--- config.mk ---
export PLATFORM = asap7
export DESIGN_NAME = atm_dispenser
export DESIGN_NICKNAME = d
export VERILOG_FILES = /design/src/rtl/atm_dispenser.sv
export SDC_FILE = /design/constraint.sdc
export NUM_CORES = 1
export LEC_CHECK = 0
export ABC_AREA = 1
export BUFFER_PORTS_ARGS = -buffer_cell BUFx2_ASAP7_75t_R
export CAP_MARGIN = 10
export CELL_PAD_IN_SITES_DETAIL_PLACEMENT = 0
export CELL_PAD_IN_SITES_GLOBAL_PLACEMENT = 2
export CORE_ASPECT_RATIO = 1.1
export CORE_MARGIN = 1.5
export CORE_UTILIZATION = 43
export CORNER = WC
export DETAILED_ROUTE_END_ITERATION = 12
export HOLD_SLACK_MARGIN = 3.0
export PLACE_DENSITY = 0.88
export SLEW_MARGIN = 20
export SYNTH_ARGS = -nofsm -noshare
export SYNTH_HDL_FRONTEND = slang
export SYNTH_SLANG_ARGS = --single-unit
export TNS_END_PERCENT = 50
--- constraint.sdc ---
# times in ps, capacitances in fF
create_clock -name Clock -period 2720 [get_ports Clock]
set_clock_uncertainty 5 [all_clocks]
set_input_delay 0 -clock Clock [delete_from_list [all_inputs] [get_ports Clock]]
set_output_delay 0 -clock Clock [all_outputs]
set_load 0.5 [all_outputs]
--- src/rtl/atm_dispenser.sv ---
// rtl/atm_dispenser.sv - cash dispenser: note planning, paced eject pulses, cassette stock
module atm_dispenser #(
    parameter int STOCK_W     = 6,
    parameter int INIT_STOCK  = 20,
    parameter int NOTE_CYCLES = 4
) (
    input  logic               Clock,
    input  logic               Clear,
    input  logic               Request,
    input  logic [4:0]         Amount,
    input  logic               Load,
    input  logic [1:0]         LoadSel,
    input  logic [STOCK_W-1:0] LoadCount,
    input  logic [1:0]         StockSel,
    output logic [STOCK_W-1:0] StockOut,
    output logic               Busy,
    output logic               NoteValid,
    output logic [1:0]         NoteSel,
    output logic               Done,
    output logic               ErrStock
);
    localparam int GAP_W = $clog2(NOTE_CYCLES);
    localparam int CMP_W = (STOCK_W > 5) ? STOCK_W : 5;
    localparam logic [GAP_W-1:0]   GAP_LAST  = GAP_W'(NOTE_CYCLES - 1);
    localparam logic [STOCK_W-1:0] STOCK_RST = STOCK_W'(INIT_STOCK);

    typedef enum logic [2:0] {IDLE, PLAN, CHECK, DISPENSE, FINISH, ERROR} state_t;

    state_t             state;
    state_t             state_nxt;
    logic [4:0]         rem;
    logic [4:0]         cnt [4];
    logic [1:0]         plan_idx;     // cassette being planned; walks 3 (tens) down to 0 (ones)
    logic [GAP_W-1:0]   gap;          // position within one note slot; a note goes out at 0
    logic [STOCK_W-1:0] stock [4];

    logic [4:0]         plan_den;
    logic [4:0]         plan_quo;
    logic [4:0]         plan_take;
    logic [4:0]         plan_rem;
    logic [CMP_W-1:0]   plan_quo_ext;
    logic [CMP_W-1:0]   plan_stock_ext;
    logic [1:0]         note_idx;
    logic               notes_left;
    logic [STOCK_W:0]   load_sum;
    logic [STOCK_W-1:0] load_sat;

    assign StockOut = stock[StockSel];

    // Refill adds with saturation at the counter's full scale.
    assign load_sum = {1'b0, stock[LoadSel]} + {1'b0, LoadCount};
    assign load_sat = load_sum[STOCK_W] ? {STOCK_W{1'b1}} : load_sum[STOCK_W-1:0];

    // Greedy step for the current denomination: take as many notes as fit, limited by stock.
    always_comb begin
        case (plan_idx)
            2'd3:    plan_den = 5'd10;
            2'd2:    plan_den = 5'd5;
            2'd1:    plan_den = 5'd2;
            default: plan_den = 5'd1;
        endcase
        plan_quo       = rem / plan_den;
        plan_quo_ext   = CMP_W'(plan_quo);
        plan_stock_ext = CMP_W'(stock[plan_idx]);
        plan_take      = (plan_stock_ext < plan_quo_ext) ? 5'(plan_stock_ext) : plan_quo;
        // take*den never exceeds rem, so the 5-bit product is exact
        plan_rem       = rem - plan_take * plan_den;
    end

    // Largest denomination with notes still owed is the next one ejected.
    always_comb begin
        if (cnt[3] != 5'd0)      note_idx = 2'd3;
        else if (cnt[2] != 5'd0) note_idx = 2'd2;
        else if (cnt[1] != 5'd0) note_idx = 2'd1;
        else                     note_idx = 2'd0;
        notes_left = (cnt[0] | cnt[1] | cnt[2] | cnt[3]) != 5'd0;
    end

    // State register.
    always_ff @(posedge Clock) begin
        if (Clear) state <= IDLE;
        else       state <= state_nxt;
    end

    // Next-state and outputs.
    always_comb begin
        state_nxt = state;
        Busy      = 1'b0;
        NoteValid = 1'b0;
        NoteSel   = 2'd0;
        Done      = 1'b0;
        ErrStock  = 1'b0;
        case (state)
            IDLE: begin
                if (Request) state_nxt = PLAN;
            end
            PLAN: begin
                Busy = 1'b1;
                if (plan_idx == 2'd0) state_nxt = CHECK;
            end
            CHECK: begin
                Busy = 1'b1;
                if (rem != 5'd0)     state_nxt = ERROR;
                else if (!notes_left) state_nxt = FINISH;
                else                  state_nxt = DISPENSE;
            end
            DISPENSE: begin
                Busy      = 1'b1;
                NoteValid = (gap == '0) && notes_left;
                NoteSel   = NoteValid ? note_idx : 2'd0;
                // counts are already drained by the last slot's final cycle
                if (gap == GAP_LAST && !notes_left) state_nxt = FINISH;
            end
            FINISH: begin
                Busy      = 1'b1;
                Done      = 1'b1;
                state_nxt = IDLE;
            end
            ERROR: begin
                Busy      = 1'b1;
                ErrStock  = 1'b1;
                state_nxt = IDLE;
            end
            default: state_nxt = IDLE;
        endcase
    end

    // Datapath: refills and capture in IDLE, planning, note pacing and stock decrement.
    always_ff @(posedge Clock) begin
        if (Clear) begin
            rem      <= 5'd0;
            plan_idx <= 2'd0;
            gap      <= '0;
            for (int i = 0; i < 4; i++) begin
                cnt[i]   <= 5'd0;
                stock[i] <= STOCK_RST;
            end
        end else begin
            case (state)
                IDLE: begin
                    if (Load) stock[LoadSel] <= load_sat;
                    if (Request) begin
                        rem      <= Amount;
                        plan_idx <= 2'd3;
                        for (int i = 0; i < 4; i++) cnt[i] <= 5'd0;
                    end
                end
                PLAN: begin
                    cnt[plan_idx] <= plan_take;
                    rem           <= plan_rem;
                    plan_idx      <= plan_idx - 2'd1;
                end
                CHECK: gap <= '0;
                DISPENSE: begin
                    gap <= (gap == GAP_LAST) ? '0 : gap + GAP_W'(1);
                    if (NoteValid) begin
                        cnt[note_idx]   <= cnt[note_idx] - 5'd1;
                        stock[note_idx] <= stock[note_idx] - STOCK_W'(1);
                    end
                end
                default: ;
            endcase
        end
    end
endmodule

==> run summary, run 1 <==
The run finished with clean final reports. The CTS root buffer was BUFx4_ASAP7_75t_R. The later pin in the worst-skew pair is clocked with a latency of 90 ps.

31 I/O pins were placed. Sequential share of the synthesized area: 0.2152. The number of antenna diodes in the final layout is 0.

The total power per unit cell area is 2176 nW/um^2, and the number of vias in the routed layout is 5876. The core footprint was 180.4 um^2; the count of cell types in the netlist was 39. The all-layer global routing usage was 0.07774. The share of layout cells above drive strength 1 was 0.2063. Counting the buffers created by CTS gives 9. Summing all multi-input logic gate instances after layout gives 54.75 um^2. The run gives 1296 ps as the arrival time reported for the critical path endpoint. The min-delay analysis places its worst path in the category in2reg.

The total iterations of the first detailed-routing run was 3; the number of H-tree levels was 3. The number of vias per cell after detailed routing came out at 7.029. The run gives 58 as the sink count of the clock tree.

The biggest area contributor in the post-synthesis netlist is DFFHQNx1_ASAP7_75t_R. The number of hold-slack violations in the final timing report came out at 0. Entering global routing, the biggest net connects 20 pins. The total overflow left after global routing is 0. The height of the die is 17.18 um.

The share of async-settable or async-resettable flops after synthesis came out at 0. The category of the critical setup timing path was reg2reg. The routed design could run at a clock period as short as 1215 ps.

The logs give 5610 for the number of global-route vias before repair and 52 for the site row count. The area share of the largest cell type after synthesis came out at 0.2152. Final hold analysis gives a worst-case slack of 12.25 ps. Across the run, the number of max-cap violations was 0.

The endpoint type of the worst setup path is a flip-flop. The final layout contains routed wiring with a total length of 1709 um. The floorplan die width is 15.89 um, and the maximum fanout along the worst path is 19. The first routing iteration left 128 violations. The number of warnings issued by yosys was 1. The average instance in the mapped netlist occupies 0.1123 um^2. The run gives 0.4356 as the effective utilization at floorplan. Dominant synthesized flop cell: DFFHQNx1_ASAP7_75t_R.

For the relative max-transition margin, the log shows 0.2694. The run gives 0 as the final count of pins violating max slew. The clock transition at the registers of the reported paths was 31 ps. The filler cells instantiated in the layout total 955.

Setup repair after global routing left no endpoint under its margin. The tools report the number of nets at the end of the flow as 754. The synthesis-to-layout area growth came out at 8.662%. For the area of the die, the log shows 273.0 um^2. By area the synthesized netlist is led by DFFHQNx1_ASAP7_75t_R (22%), OAI21x1_ASAP7_75t_R (11%), AO21x1_ASAP7_75t_R (11%), AOI21x1_ASAP7_75t_R (7.6%), NOR2x1_ASAP7_75t_R (7.5%). Synthesis produced a netlist with a net count of 726. For the instance count of the mapped netlist, the log shows 700. The final routed DRC violation total was 0. TritonCTS built the clock tree. The tools report the fmax as 823.3 MHz.

The clock passes through at most 2 buffers. The logs give 2801 ps for the data required time at the worst endpoint and 1016 nW for the leakage power. The run gives 78.60 um^2 as the synthesized cell area. The average wire length per cell after detail routing was 2.044 um.

In this run the post-CTS setup repair buffer count came out at 0. The transition time of the tightest slew-check pin was 233.8 ps. The number of cells after detailed placement came out at 807.

In this run, synthesis produced a sequential element count of 58. At the end of routability-driven placement, the weighted congestion stood at 0.5825. Once detailed placement completed, the half-perimeter wirelength came to 1383 um. Smallest setup slack after layout: 1505 ps. Setup violations remaining at the end of the flow were counted as 0. The tools report the post-cts resize count as 0. Port buffering added 30 buffers. STA classifies the critical path startpoint as a flip-flop. The final non-filler cell total is 836, and the share of the clock period used by the worst path after layout is 0.4465. The sequential cells in the finished layout cover a total of 16.91 um^2. IR analysis of the VDD net gives a maximum drop of 0.6748 mV. Leaving out fill and tap cells, the most frequent cells in the layout are INVx1_ASAP7_75t_R (95), AO21x1_ASAP7_75t_R (95), OAI21x1_ASAP7_75t_R (74). Setup total negative slack on the finished layout was measured at 0 ps. Prior to clock tree synthesis, the placed netlist has a worst setup slack of 1511 ps.

In this run the remaining antenna-violating nets after routing total 0. The first global-routing pass estimated 2773 um of wire.
-- cells in the mapped netlist, types with 5 or more instances --
| library cell | instances |
|---|---|
| AO21x1_ASAP7_75t_R | 95 |
| INVx1_ASAP7_75t_R | 95 |
| OAI21x1_ASAP7_75t_R | 74 |
| NOR2x1_ASAP7_75t_R | 67 |
| NAND2x1_ASAP7_75t_R | 62 |
| DFFHQNx1_ASAP7_75t_R | 58 |
| AOI21x1_ASAP7_75t_R | 51 |
| AND2x2_ASAP7_75t_R | 30 |
| NAND3x1_ASAP7_75t_R | 29 |
| BUFx2_ASAP7_75t_R | 25 |
| OA21x2_ASAP7_75t_R | 23 |
| AND3x1_ASAP7_75t_R | 14 |
| XNOR2x2_ASAP7_75t_R | 8 |
| FAx1_ASAP7_75t_R | 7 |
| NOR3x1_ASAP7_75t_R | 7 |
| OA211x2_ASAP7_75t_R | 6 |
| AND5x1_ASAP7_75t_R | 5 |
| NAND2x2_ASAP7_75t_R | 5 |
| OAI22x1_ASAP7_75t_R | 5 |
-- state kept, by name, indices dropped and copies added, names as in the netlist, named ones only --
name,flops
state,3
gap,2
stock,24
cnt,20
plan_idx,2
rem,5
-- kinds of logic after synthesis --
kind of cell,after synthesis,synth area share
buffers and inverters,131,0.08830
and+or+nand+nor,228,0.2973
adders and majority gates,8,0.01985
xor gates and xnor gates,11,0.02244
AOI/OAI and AO/OA,264,0.3569
DFF,58,0.2152
-- per-stage QoR --
stage,utilization,instance area [um^2],power (mW)
finish,0.4733,85.41,0.1858
CTS,0.4733,85.41,0.1864
floorplan,-,78.60,0.1501
detailed placement,0.4527,81.68,0.1622
global route,0.4733,85.41,0.1939
global placement,0.4527,81.68,0.1614
-- repair_timing --
item / in CTS / in global routing
setup endpoints to repair: 0 / 0
endpoints found under the hold margin: 7 / 0
hold buffers: 14 / 0
-- worst max-delay path: stages, from the launching register on --
cell	delay, ps
DFFHQNx1_ASAP7_75t_R	76
BUFx2_ASAP7_75t_R	77
INVx2_ASAP7_75t_R	94
NOR2x1_ASAP7_75t_R	58
AND2x2_ASAP7_75t_R	53
AOI21x1_ASAP7_75t_R	35
AOI21x1_ASAP7_75t_R	28
AOI21x1_ASAP7_75t_R	28
NAND2x1_ASAP7_75t_R	18
AOI21x1_ASAP7_75t_R	32
AOI21x1_ASAP7_75t_R	49
OAI21x1_ASAP7_75t_R	37
INVx1_ASAP7_75t_R	30
NOR2x1_ASAP7_75t_R	39
NOR2x1_ASAP7_75t_R	45
NAND2x1_ASAP7_75t_R	42
FAx1_ASAP7_75t_R	114
FAx1_ASAP7_75t_R	85
INVx1_ASAP7_75t_R	39
FAx1_ASAP7_75t_R	82
AND2x2_ASAP7_75t_R	41
AO21x1_ASAP7_75t_R	33
OA21x2_ASAP7_75t_R	36
OA21x2_ASAP7_75t_R	26
-- layer usage --
metal | vias up | track usage | part of all wire | routed length (um)
M1 | 2373 | - | - | -
M4 | 51 | 0.01343 | 0.050 | 85
M5 | 0 | 0.01859 | 0.025 | 42
M3 | 251 | 0.1611 | 0.51 | 873
M7 | - | 0 | 0 | 0
M2 | 3201 | 0.1818 | 0.41 | 707
M6 | 0 | 0 | 0 | 0
-- power by group --
group / internal (mW) / switching, mW
Combinational: 0.0515 / 0.0755
Sequential: 0.0269 / 0.00725
Clock: 0.0160 / 0.00762
Total: 0.0944 / 0.0904
-- worst paths after layout --
path                     from   endpoint  slack (ps)  depth (start not counted)
setup / recovery  plan_idx[0]     rem[2]        1505                         23
setup reg to reg  plan_idx[0]     rem[2]        1505                         23
hold / removal        Request   state[0]          12                          5
hold reg to reg     cnt[0][4]  cnt[0][4]          72                          1
-- cell type report --
cell class,instances,area share
well taps,104,0.03551
inverters,102,0.05446
flip-flops and latches,58,0.1980
clock buffers,15,0.03175
multi-input cells,511,0.6410
repair buffers,46,0.03926
Note: power is estimated with default switching activity, not from simulation.
==> run 2: changes to the inputs <==
--- a/config.mk
+++ b/config.mk
@@ -5,18 +5,18 @@
 export SDC_FILE = /design/constraint.sdc
 export NUM_CORES = 1
 export LEC_CHECK = 0
-export ABC_AREA = 1
+export ABC_AREA = 0
 export BUFFER_PORTS_ARGS = -buffer_cell BUFx2_ASAP7_75t_R
 export CAP_MARGIN = 10
 export CELL_PAD_IN_SITES_DETAIL_PLACEMENT = 0
 export CELL_PAD_IN_SITES_GLOBAL_PLACEMENT = 2
 export CORE_ASPECT_RATIO = 1.1
 export CORE_MARGIN = 1.5
-export CORE_UTILIZATION = 43
+export CORE_UTILIZATION = 36
 export CORNER = WC
 export DETAILED_ROUTE_END_ITERATION = 12
 export HOLD_SLACK_MARGIN = 3.0
-export PLACE_DENSITY = 0.88
+export PLACE_DENSITY = 0.78
 export SLEW_MARGIN = 20
 export SYNTH_ARGS = -nofsm -noshare
 export SYNTH_HDL_FRONTEND = slang
==> constraint.sdc (replaced) <==
# times in ps, capacitances in fF
create_clock -name Clock -period 980 [get_ports Clock]
set_clock_uncertainty 5 [all_clocks]
set_input_delay 0 -clock Clock [delete_from_list [all_inputs] [get_ports Clock]]
set_output_delay 0 -clock Clock [all_outputs]
set_load 0.5 [all_outputs]
==> run summary, run 2 <==
For the number of nets at the end of the flow, the log shows 701 (was 754). The worst-case register-to-register setup slack is 30 ps (was 1505 ps). The library cell used most frequently in the layout, excluding fill and tap cells, is AO21x1_ASAP7_75t_R. Final instance area: 80.71 um^2 (was 85.41 um^2). The category of the critical setup timing path was reg2reg (unchanged).

The worst-case hold slack was 7.161 ps (was 12.25 ps). Area of the die: 300.2 um^2 (was 273.0 um^2). The final non-filler cell total is 790 (was 836), and the number of top-level pins is 31 (unchanged). Most area-consuming cells after synthesis: DFFHQNx1_ASAP7_75t_R (23%), AO21x1_ASAP7_75t_R (9.7%), NAND2x1_ASAP7_75t_R (6.3%), OA211x2_ASAP7_75t_R (6.0%), OA21x2_ASAP7_75t_R (4.6%) (was DFFHQNx1_ASAP7_75t_R (22%), OAI21x1_ASAP7_75t_R (11%), AO21x1_ASAP7_75t_R (11%), AOI21x1_ASAP7_75t_R (7.6%), NOR2x1_ASAP7_75t_R (7.5%)). The instance count of the mapped netlist was 639 (was 700).

The tools report the fmax as 1052 MHz (was 823.3 MHz). For the number of hold-slack violations in the final timing report, the log shows 0 (unchanged). The synthesis-to-layout area growth works out to 9.256% (was 8.662%). The tools report the number of global-route vias before repair as 5438 (was 5610). The sequential share of the synthesized area was 0.2289 (was 0.2152).

For the data required time at the worst endpoint, the log shows 1062 ps (was 2801 ps). The total of buffers placed on input and output ports was 30 (unchanged). For the wire length of the first global-routing pass, the log shows 2804 um (was 2773 um).

Setup repair after global routing left no endpoint under its margin. Registers with the highest flip-flop counts: stock (24), cnt (20), rem (5) (unchanged). The number of cells after detailed placement came out at 762 (was 807). The count of cell types in the netlist came out at 52 (was 39).

The share of layout cells above drive strength 1 is 0.3118 (was 0.2063), and the share of async-settable or async-resettable flops after synthesis is 0 (unchanged). The share of the clock period used by the worst path after layout was 0.9695 (was 0.4465); the area share of the largest cell type after synthesis was 0.2289 (was 0.2152). The total power per unit cell area is 6139 nW/um^2 (was 2176 nW/um^2), and the final count of pins violating max slew is 0 (unchanged). The HPWL after detailed placement was 1395 um (was 1383 um). The maximum fanout along the worst path was 23 (was 19).

The worst flop-to-flop path startpoint is plan_idx[0] (unchanged). The logs give 6113 (was 5876) for the number of vias in the routed layout and 0 (unchanged) for the number of nets with antenna violations after detailed routing. The all-layer global routing usage came out at 0.07212 (was 0.07774). The fraction of synthesized cell area in xor and xnor cells is 0.01737 (was 0.02244), and the length of routed wiring on M2 is 722 um (was 707 um). For the leakage power, the log shows 1003 nW (was 1016 nW).

The fraction of the mapped netlist area in adder cells came out at 0.02289 (was 0.01985). The number of H-tree levels is 3 (unchanged). The sum of M3 wire segment lengths after detailed routing came out at 912 um (was 873 um). Post-synthesis cell type with the largest combined area: DFFHQNx1_ASAP7_75t_R (unchanged). The main combinational cell family by area after synthesis is compound AO/OA/AOI/OAI gates (unchanged). The simple-gate share of the synthesized area came out at 0.2913 (was 0.2973). The compound-cell area share of the yosys netlist was 0.3310 (was 0.3569). The tools report the sum of overflow across all layers after global routing as 0 (unchanged).

The post-route total power came out at 495.5 uW (was 185.8 uW). The maximum buffer depth of the clock tree was 2 (unchanged); the number of inserted diodes was 0 (unchanged). The tools report the relative max-transition margin as 0.4279 (was 0.2694). The tools report the final-layout fill cell count as 1053 (was 955). TritonCTS built the clock tree.

The flow ran to the end, and the final reports show no timing, DRC or antenna violations. The total setup violations reported at the end of the flow came out at 0 (unchanged). Library cell with the highest instance count after synthesis: AO21x1_ASAP7_75t_R. For the arrival time reported for the critical path endpoint, the log shows 1032 ps (was 1296 ps). The start point of the critical path is plan_idx[0] (unchanged).

Endpoint type of the worst setup path: a flip-flop (unchanged). The final wirelength came out at 1817 um (was 1709 um). The run gives 9 (unchanged) as the total CTS buffers.

The tools report the critical path startpoint category as a flip-flop (unchanged). The largest vdd supply drop was 1.928 mV (was 0.6748 mV). The transition time of the tightest slew-check pin is 183.1 ps (was 233.8 ps). The register with the highest flop count was stock (unchanged). The synthesized cell area is 73.88 um^2 (was 78.60 um^2). The flip-flop count of the largest register, all copies and words added came out at 24 (unchanged).

The minimum clock period after layout was 950.1 ps (was 1215 ps); the worst-case reg-to-reg path depth was 15 (was 23). Per-instance average area after synthesis: 0.1156 um^2 (was 0.1123 um^2). Floorplan die width: 16.66 um (was 15.89 um).

For the core footprint, the log shows 202.1 um^2 (was 180.4 um^2). The tools report the end of the critical path as rem[2] (unchanged). The class of the tightest hold or removal check was in2reg (unchanged).

The largest net degree at the start of global routing was 28 (was 20); the post-synthesis sequential element count was 58 (unchanged). Most used cells in the layout excluding fill and tap cells: AO21x1_ASAP7_75t_R (82), INVx1_ASAP7_75t_R (73), BUFx2_ASAP7_75t_R (64) (was INVx1_ASAP7_75t_R (95), AO21x1_ASAP7_75t_R (95), OAI21x1_ASAP7_75t_R (74)). Final-layout setup total negative slack: 0 ps (unchanged). For the total iterations of the first detailed-routing run, the log shows 4 (was 3). Leading post-synthesis cells by instance count: AO21x1_ASAP7_75t_R (82), INVx1_ASAP7_75t_R (73), DFFHQNx1_ASAP7_75t_R (58), NAND2x1_ASAP7_75t_R (53), OA211x2_ASAP7_75t_R (38) (was AO21x1_ASAP7_75t_R (95), INVx1_ASAP7_75t_R (95), OAI21x1_ASAP7_75t_R (74), NOR2x1_ASAP7_75t_R (67), NAND2x1_ASAP7_75t_R (62)). The run gives 665 (was 726) as the net count after synthesis. The clock transition at the registers of the reported paths is 34 ps (was 31 ps), and the number of warnings issued by yosys is 1 (unchanged).

For the total of max-cap violations, the log shows 0 (unchanged). The post-layout utilization of the core was 0.3994 (was 0.4733); the global placement routability congestion was 0.5792 (was 0.5825). The reg-to-reg critical path endpoint is rem[2] (unchanged). The effective utilization at floorplan came out at 0.3656 (was 0.4356).

The smallest setup slack after layout was 29.86 ps (was 1505 ps); the number of vias per cell after detailed routing was 7.738 (was 7.029). The logs give 31.43 ps (was 1511 ps) for the pre-CTS setup slack and 55 (was 52) for the site row count. The run gives 92 ps (was 90 ps) as the source-to-sink clock delay at the later pin of the worst-skew pair.

The tools report the CTS root buffer as BUFx4_ASAP7_75t_R (unchanged). The run gives 165 (was 128) as the initial DRC count. The height of the die was 18.02 um (was 17.18 um); the final routed DRC violation total was 0 (unchanged).

The routed length on M4 came out at 136 um (was 85 um). For the total placed instance area, the log shows 76.87 um^2 (was 81.68 um^2). The average wire length per cell after detail routing is 2.300 um (was 2.044 um).

Dominant synthesized flop cell: DFFHQNx1_ASAP7_75t_R (unchanged). The sink count of the clock tree was 58 (unchanged).
[run 2: cell types whose count changed after synthesis, moves of 13 or more]
cell and delta:
AND2x2_ASAP7_75t_R -13, AND3x1_ASAP7_75t_R +19, AO21x1_ASAP7_75t_R -13, AOI21x1_ASAP7_75t_R -44
INVx1_ASAP7_75t_R -22, NAND3x1_ASAP7_75t_R -25, NOR2x1_ASAP7_75t_R -33, OA211x2_ASAP7_75t_R +32
OAI21x1_ASAP7_75t_R -48, OR3x1_ASAP7_75t_R +31
[run 2: layout make-up]
class	count	area, um^2	area share
multi-input combinational	463	49.05	0.6077
tap	110	3.208	0.03974
sequential	58	16.91	0.2095
timing repair buffer	66	4.928	0.06105
clock inverter	1	0.1166	0.001445
inverter	77	3.747	0.04642
clock buffer	15	2.756	0.03414
[run 2: worst max-delay path, stage by stage (launching register included)]
cell and delay, ps:
DFFHQNx1_ASAP7_75t_R 91, BUFx5_ASAP7_75t_R 63, OR3x1_ASAP7_75t_R 50, OA211x2_ASAP7_75t_R 72
OA222x2_ASAP7_75t_R 64, AND3x4_ASAP7_75t_R 59, OA21x2_ASAP7_75t_R 49, OA21x2_ASAP7_75t_R 38
AO21x1_ASAP7_75t_R 40, FAx1_ASAP7_75t_R 116, FAx1_ASAP7_75t_R 55, INVx1_ASAP7_75t_R 38
FAx1_ASAP7_75t_R 85, AND3x1_ASAP7_75t_R 34, AO21x1_ASAP7_75t_R 33, OA211x2_ASAP7_75t_R 47
[run 2: logic make-up (layout without fill, tap and decap cells)]
kind of cell | Yosys count | after routing
AO/OA/AOI/OAI | 224 | 224
buffers and inverters | 118 | 159
adder cells (fa/ha/maj) | 9 | 9
XOR/XNOR | 8 | 8
flip-flops | 58 | 58
AND/OR/NAND/NOR | 222 | 222
[run 2: how the worst min path moves through the flow]
stage,startpoint,endpoint,slack (ps),cells after the start
floorplan,StockSel[0],StockOut[0],17,1
global placement,Amount[4],rem[4],70,4
detailed placement,Amount[4],rem[4],70,4
CTS,Request,plan_idx[0],3,4
global route,Amount[1],rem[1],5,4
finish,Amount[1],rem[1],7,4
[run 2: power by group]
group | internal [mW] | switching, mW | total [mW]
combinational | 0.152 | 0.181 | 0.334
clock | 0.0456 | 0.0230 | 0.0686
sequential | 0.0767 | 0.0161 | 0.0930
total | 0.274 | 0.220 | 0.496
[run 2: layer usage]
| metal | GRT usage | share of wire | vias up |
|---|---|---|---|
| M1 | - | - | 2335 |
| M2 | 0.1670 | 0.40 | 3376 |
| M3 | 0.1524 | 0.50 | 361 |
| M4 | 0.01133 | 0.075 | 41 |
| M5 | 0.01657 | 0.024 | 0 |
| M6 | 0 | 0 | 0 |
| M7 | 0 | 0 | - |
[run 2: repair_timing]
action | 4_1_cts | 5_1_grt
setup buffers | 0 | 0
hold buffers | 10 | 2
setup endpoints to repair | 0 | 1
gates resized for setup | 0 | 1
hold endpoints to repair | 14 | 3
==> run 3: changes to the inputs <==
--- a/config.mk
+++ b/config.mk
@@ -16,6 +16,7 @@
 export CORNER = WC
 export DETAILED_ROUTE_END_ITERATION = 12
 export HOLD_SLACK_MARGIN = 3.0
+export MAX_ROUTING_LAYER = M5
 export PLACE_DENSITY = 0.78
 export SLEW_MARGIN = 20
 export SYNTH_ARGS = -nofsm -noshare
==> run summary, run 3 (synthesized netlist as in run 2, its figures left out) <==
The most frequent standard cell in the layout excluding fill and tap cells was AO21x1_ASAP7_75t_R (unchanged). The wire length of the first global-routing pass is 2816 um (was 2804 um). Number of top-level pins: 31 (unchanged).

The largest vdd supply drop is 1.942 mV (was 1.928 mV). The logs give 0 (unchanged) for the number of nets with antenna violations after detailed routing and 6052 (was 6113) for the number of vias in the routed layout. The run finished with clean final reports. For the sum of overflow across all layers after global routing, the log shows 0 (unchanged).

The critical path startpoint category is a flip-flop (unchanged). Register with the highest flop count: stock (unchanged). The total of buffers placed on input and output ports was 30 (unchanged); the total of max-cap violations was 0 (unchanged). The site row count is 55 (unchanged).

The number of hold-slack violations in the final timing report was 0 (unchanged). The maximum single-stage delay on the critical path was 121 ps (was 116 ps); the share of layout cells above drive strength 1 was 0.3148 (was 0.3118). Most used cells in the layout excluding fill and tap cells: AO21x1_ASAP7_75t_R (82), INVx1_ASAP7_75t_R (73), BUFx2_ASAP7_75t_R (67) (was AO21x1_ASAP7_75t_R (82), INVx1_ASAP7_75t_R (73), BUFx2_ASAP7_75t_R (64)). The tools report the fmax as 1056 MHz (was 1052 MHz). Cell-by-cell trace of the critical path: BUFx6f -> OR3x1 -> OA211x2 -> OA222x2 -> AND3x4 -> OA21x2 -> OA21x2 -> AO21x1 -> FAx1 -> FAx1 -> INVx1 -> FAx1 -> AND3x1 -> AO21x1 -> OA211x2 (was BUFx5 -> OR3x1 -> OA211x2 -> OA222x2 -> AND3x4 -> OA21x2 -> OA21x2 -> AO21x1 -> FAx1 -> FAx1 -> INVx1 -> FAx1 -> AND3x1 -> AO21x1 -> OA211x2).

Registers with the highest flip-flop counts: stock (24), cnt (20), rem (5) (unchanged). The run gives 0 (unchanged) as the total setup violations reported at the end of the flow. Setup repair after global routing left no endpoint under its margin. The run gives 0.138 (about the same) as the clock share of power. The total iterations of the first detailed-routing run came out at 4 (unchanged). The core footprint is 202.1 um^2 (unchanged).

The total power per unit cell area was 6134 nW/um^2 (was 6139 nW/um^2). The critical path's most frequent cell was FAx1_ASAP7_75t_R (unchanged). The switching component of the power is 220.5 uW (was 220.1 uW), and the transition time of the tightest slew-check pin is 183.9 ps (was 183.1 ps). The worst-case hold slack is 8.784 ps (was 7.161 ps). The M4 usage is 0.01120 (was 0.01133), and the effective utilization at floorplan is 0.3656 (unchanged). The most heavily used metal layer in global routing is M2 (unchanged). The sink count of the clock tree came out at 58 (unchanged).

The final-layout setup total negative slack is 0 ps (unchanged). The initial DRC count was 174 (was 165); the flip-flop count of the largest register, all copies and words added was 24 (unchanged). The internal portion of total power is 275.1 uW (was 274.4 uW), and the all-layer global routing usage is 0.09405 (was 0.07212). The floorplan die width was 16.66 um (unchanged). The category of the critical setup timing path was reg2reg (unchanged). The critical path depth in cells came out at 15 (unchanged). The total buffers and inverters traversed by the critical path was 2 (unchanged). The kind of cell with the highest combined delay on the critical path was compound AO/OA/AOI/OAI gates (unchanged).

The source-to-sink clock delay at the later pin of the worst-skew pair was 92 ps (about the same); the worst-case reg-to-reg path depth was 15 (unchanged). The class of the tightest hold or removal check is in2reg (unchanged). The maximum fanout along the worst path is 23 (unchanged), and the clock transition at the registers of the reported paths is 34 ps (about the same). The logs give 1010 nW (was 1003 nW) for the leakage power and 0.187 (was 0.188) for the proportion of power drawn by flip-flops and latches.

The run gives 1061 ps (was 1062 ps) as the data required time at the worst endpoint. Largest net degree at the start of global routing: 28 (unchanged). The number of global-route vias before repair is 5444 (was 5438), and the final routed DRC violation total is 0 (unchanged).

For the M2 capacity usage during global routing, the log shows 0.1672 (was 0.1670). The relative contribution of combinational cells to total power was 0.675 (was 0.674). The average wire length per cell after detail routing was 2.298 um (was 2.300 um).

The minimum clock period after layout is 947.2 ps (was 950.1 ps), and the synthesis-to-layout area growth is 9.591% (was 9.256%). For the number of nets at the end of the flow, the log shows 704 (was 701). The run gives 0 (unchanged) as the number of inserted diodes. The logs give 1408 um (was 1395 um) for the HPWL after detailed placement and 1822 um (was 1817 um) for the final wirelength.

The final count of pins violating max slew was 0 (unchanged). The height of the die is 18.02 um (unchanged), and the global placement routability congestion is 0.6502 (was 0.5792). The relative max-transition margin was 0.4254 (was 0.4279). The logs give 0.1534 (was 0.1524) for the routing usage on M3 and 1028 ps (was 1032 ps) for the arrival time reported for the critical path endpoint. The maximum buffer depth of the clock tree came out at 2 (unchanged). The number of H-tree levels was 3 (unchanged).

TritonCTS built the clock tree. The endpoint type of the worst setup path was a flip-flop (unchanged). The run gives 1051 (was 1053) as the final-layout fill cell count. The tools report the CTS root buffer as BUFx4_ASAP7_75t_R (unchanged). Area of the die: 300.2 um^2 (unchanged). The switching power share of the total was 0.4441 (was 0.4442); the worst hold path cell count was 4 (unchanged). The run gives 9 (unchanged) as the total CTS buffers. Worst-case register-to-register setup slack: 33 ps (was 30 ps). The number of vias per cell after detailed routing came out at 7.632 (was 7.738). The share of the clock period used by the worst path after layout was 0.9666 (was 0.9695). Worst-path cell with the longest stage delay: FAx1_ASAP7_75t_R (unchanged).
-- run 3: cell count changes in the layout (fill, tap and decap cells not counted), sizes merged --
cell and delta:
BUF +3
-- run 3: layout make-up --
type                       count  area [um^2]  area share
multi-input combinational    463        49.05      0.6058
sequential                    58        16.91      0.2089
timing repair buffer          69        5.176     0.06393
inverter                      77        3.747     0.04628
tap                          110        3.208     0.03962
clock buffer                  15        2.756     0.03404
clock inverter                 1       0.1166    0.001441
-- run 3: routing by layer --
metal / wire, um / vias to the layer above
M1: - / 2341
M5: 45 / 0
M4: 126 / 40
M3: 917 / 308
M6: 0 / 0
M7: 0 / -
M2: 732 / 3363
-- run 3: per-stage QoR --
stage	util	area, um^2	instances	total power [mW]	worst slack, ps
6_report	0.4006	80.96	793	0.4966	32.77
3_5_place_dp	0.3804	76.87	762	0.4251	31.45
2_1_floorplan	-	73.88	639	0.3975	23.23
3_3_place_gp	0.3804	76.87	762	0.4240	42.07
5_1_grt	0.4006	80.96	793	0.5149	0.5480
4_1_cts	0.3986	80.54	789	0.4938	24.50
-- run 3: power by group through the flow --
stage               sequential (mW)  combinational [mW]  clock [mW]
finish                       0.0929               0.335      0.0683
global route                 0.0940               0.350      0.0706
global placement             0.0950               0.329           0
floorplan                    0.0913               0.306           0
detailed placement           0.0952               0.330           0
CTS                          0.0928               0.332      0.0687
-- run 3: final timing paths --
| check | start | to |
|---|---|---|
| worst max-delay path | plan_idx[0] | rem[2] |
| worst min-delay path | Amount[1] | rem[1] |
| worst max register to register | plan_idx[0] | rem[2] |
| worst min register to register | cnt[0][1] | cnt[0][1] |
-- run 3: what timing repair did --
action                                 in CTS  in global routing
hold buffers                               11                  2
endpoints found under the hold margin      12                  2
setup endpoints to repair                   0                  1
resized for setup                           0                  2
setup buffers                               0                  2
-- run 3: tightest hold or removal path, delay by kind of cell --
| kind | cells | cell delay [ps] |
|---|---|---|
| compound gates | 2 | 77 |
| buf+inv | 2 | 49 |
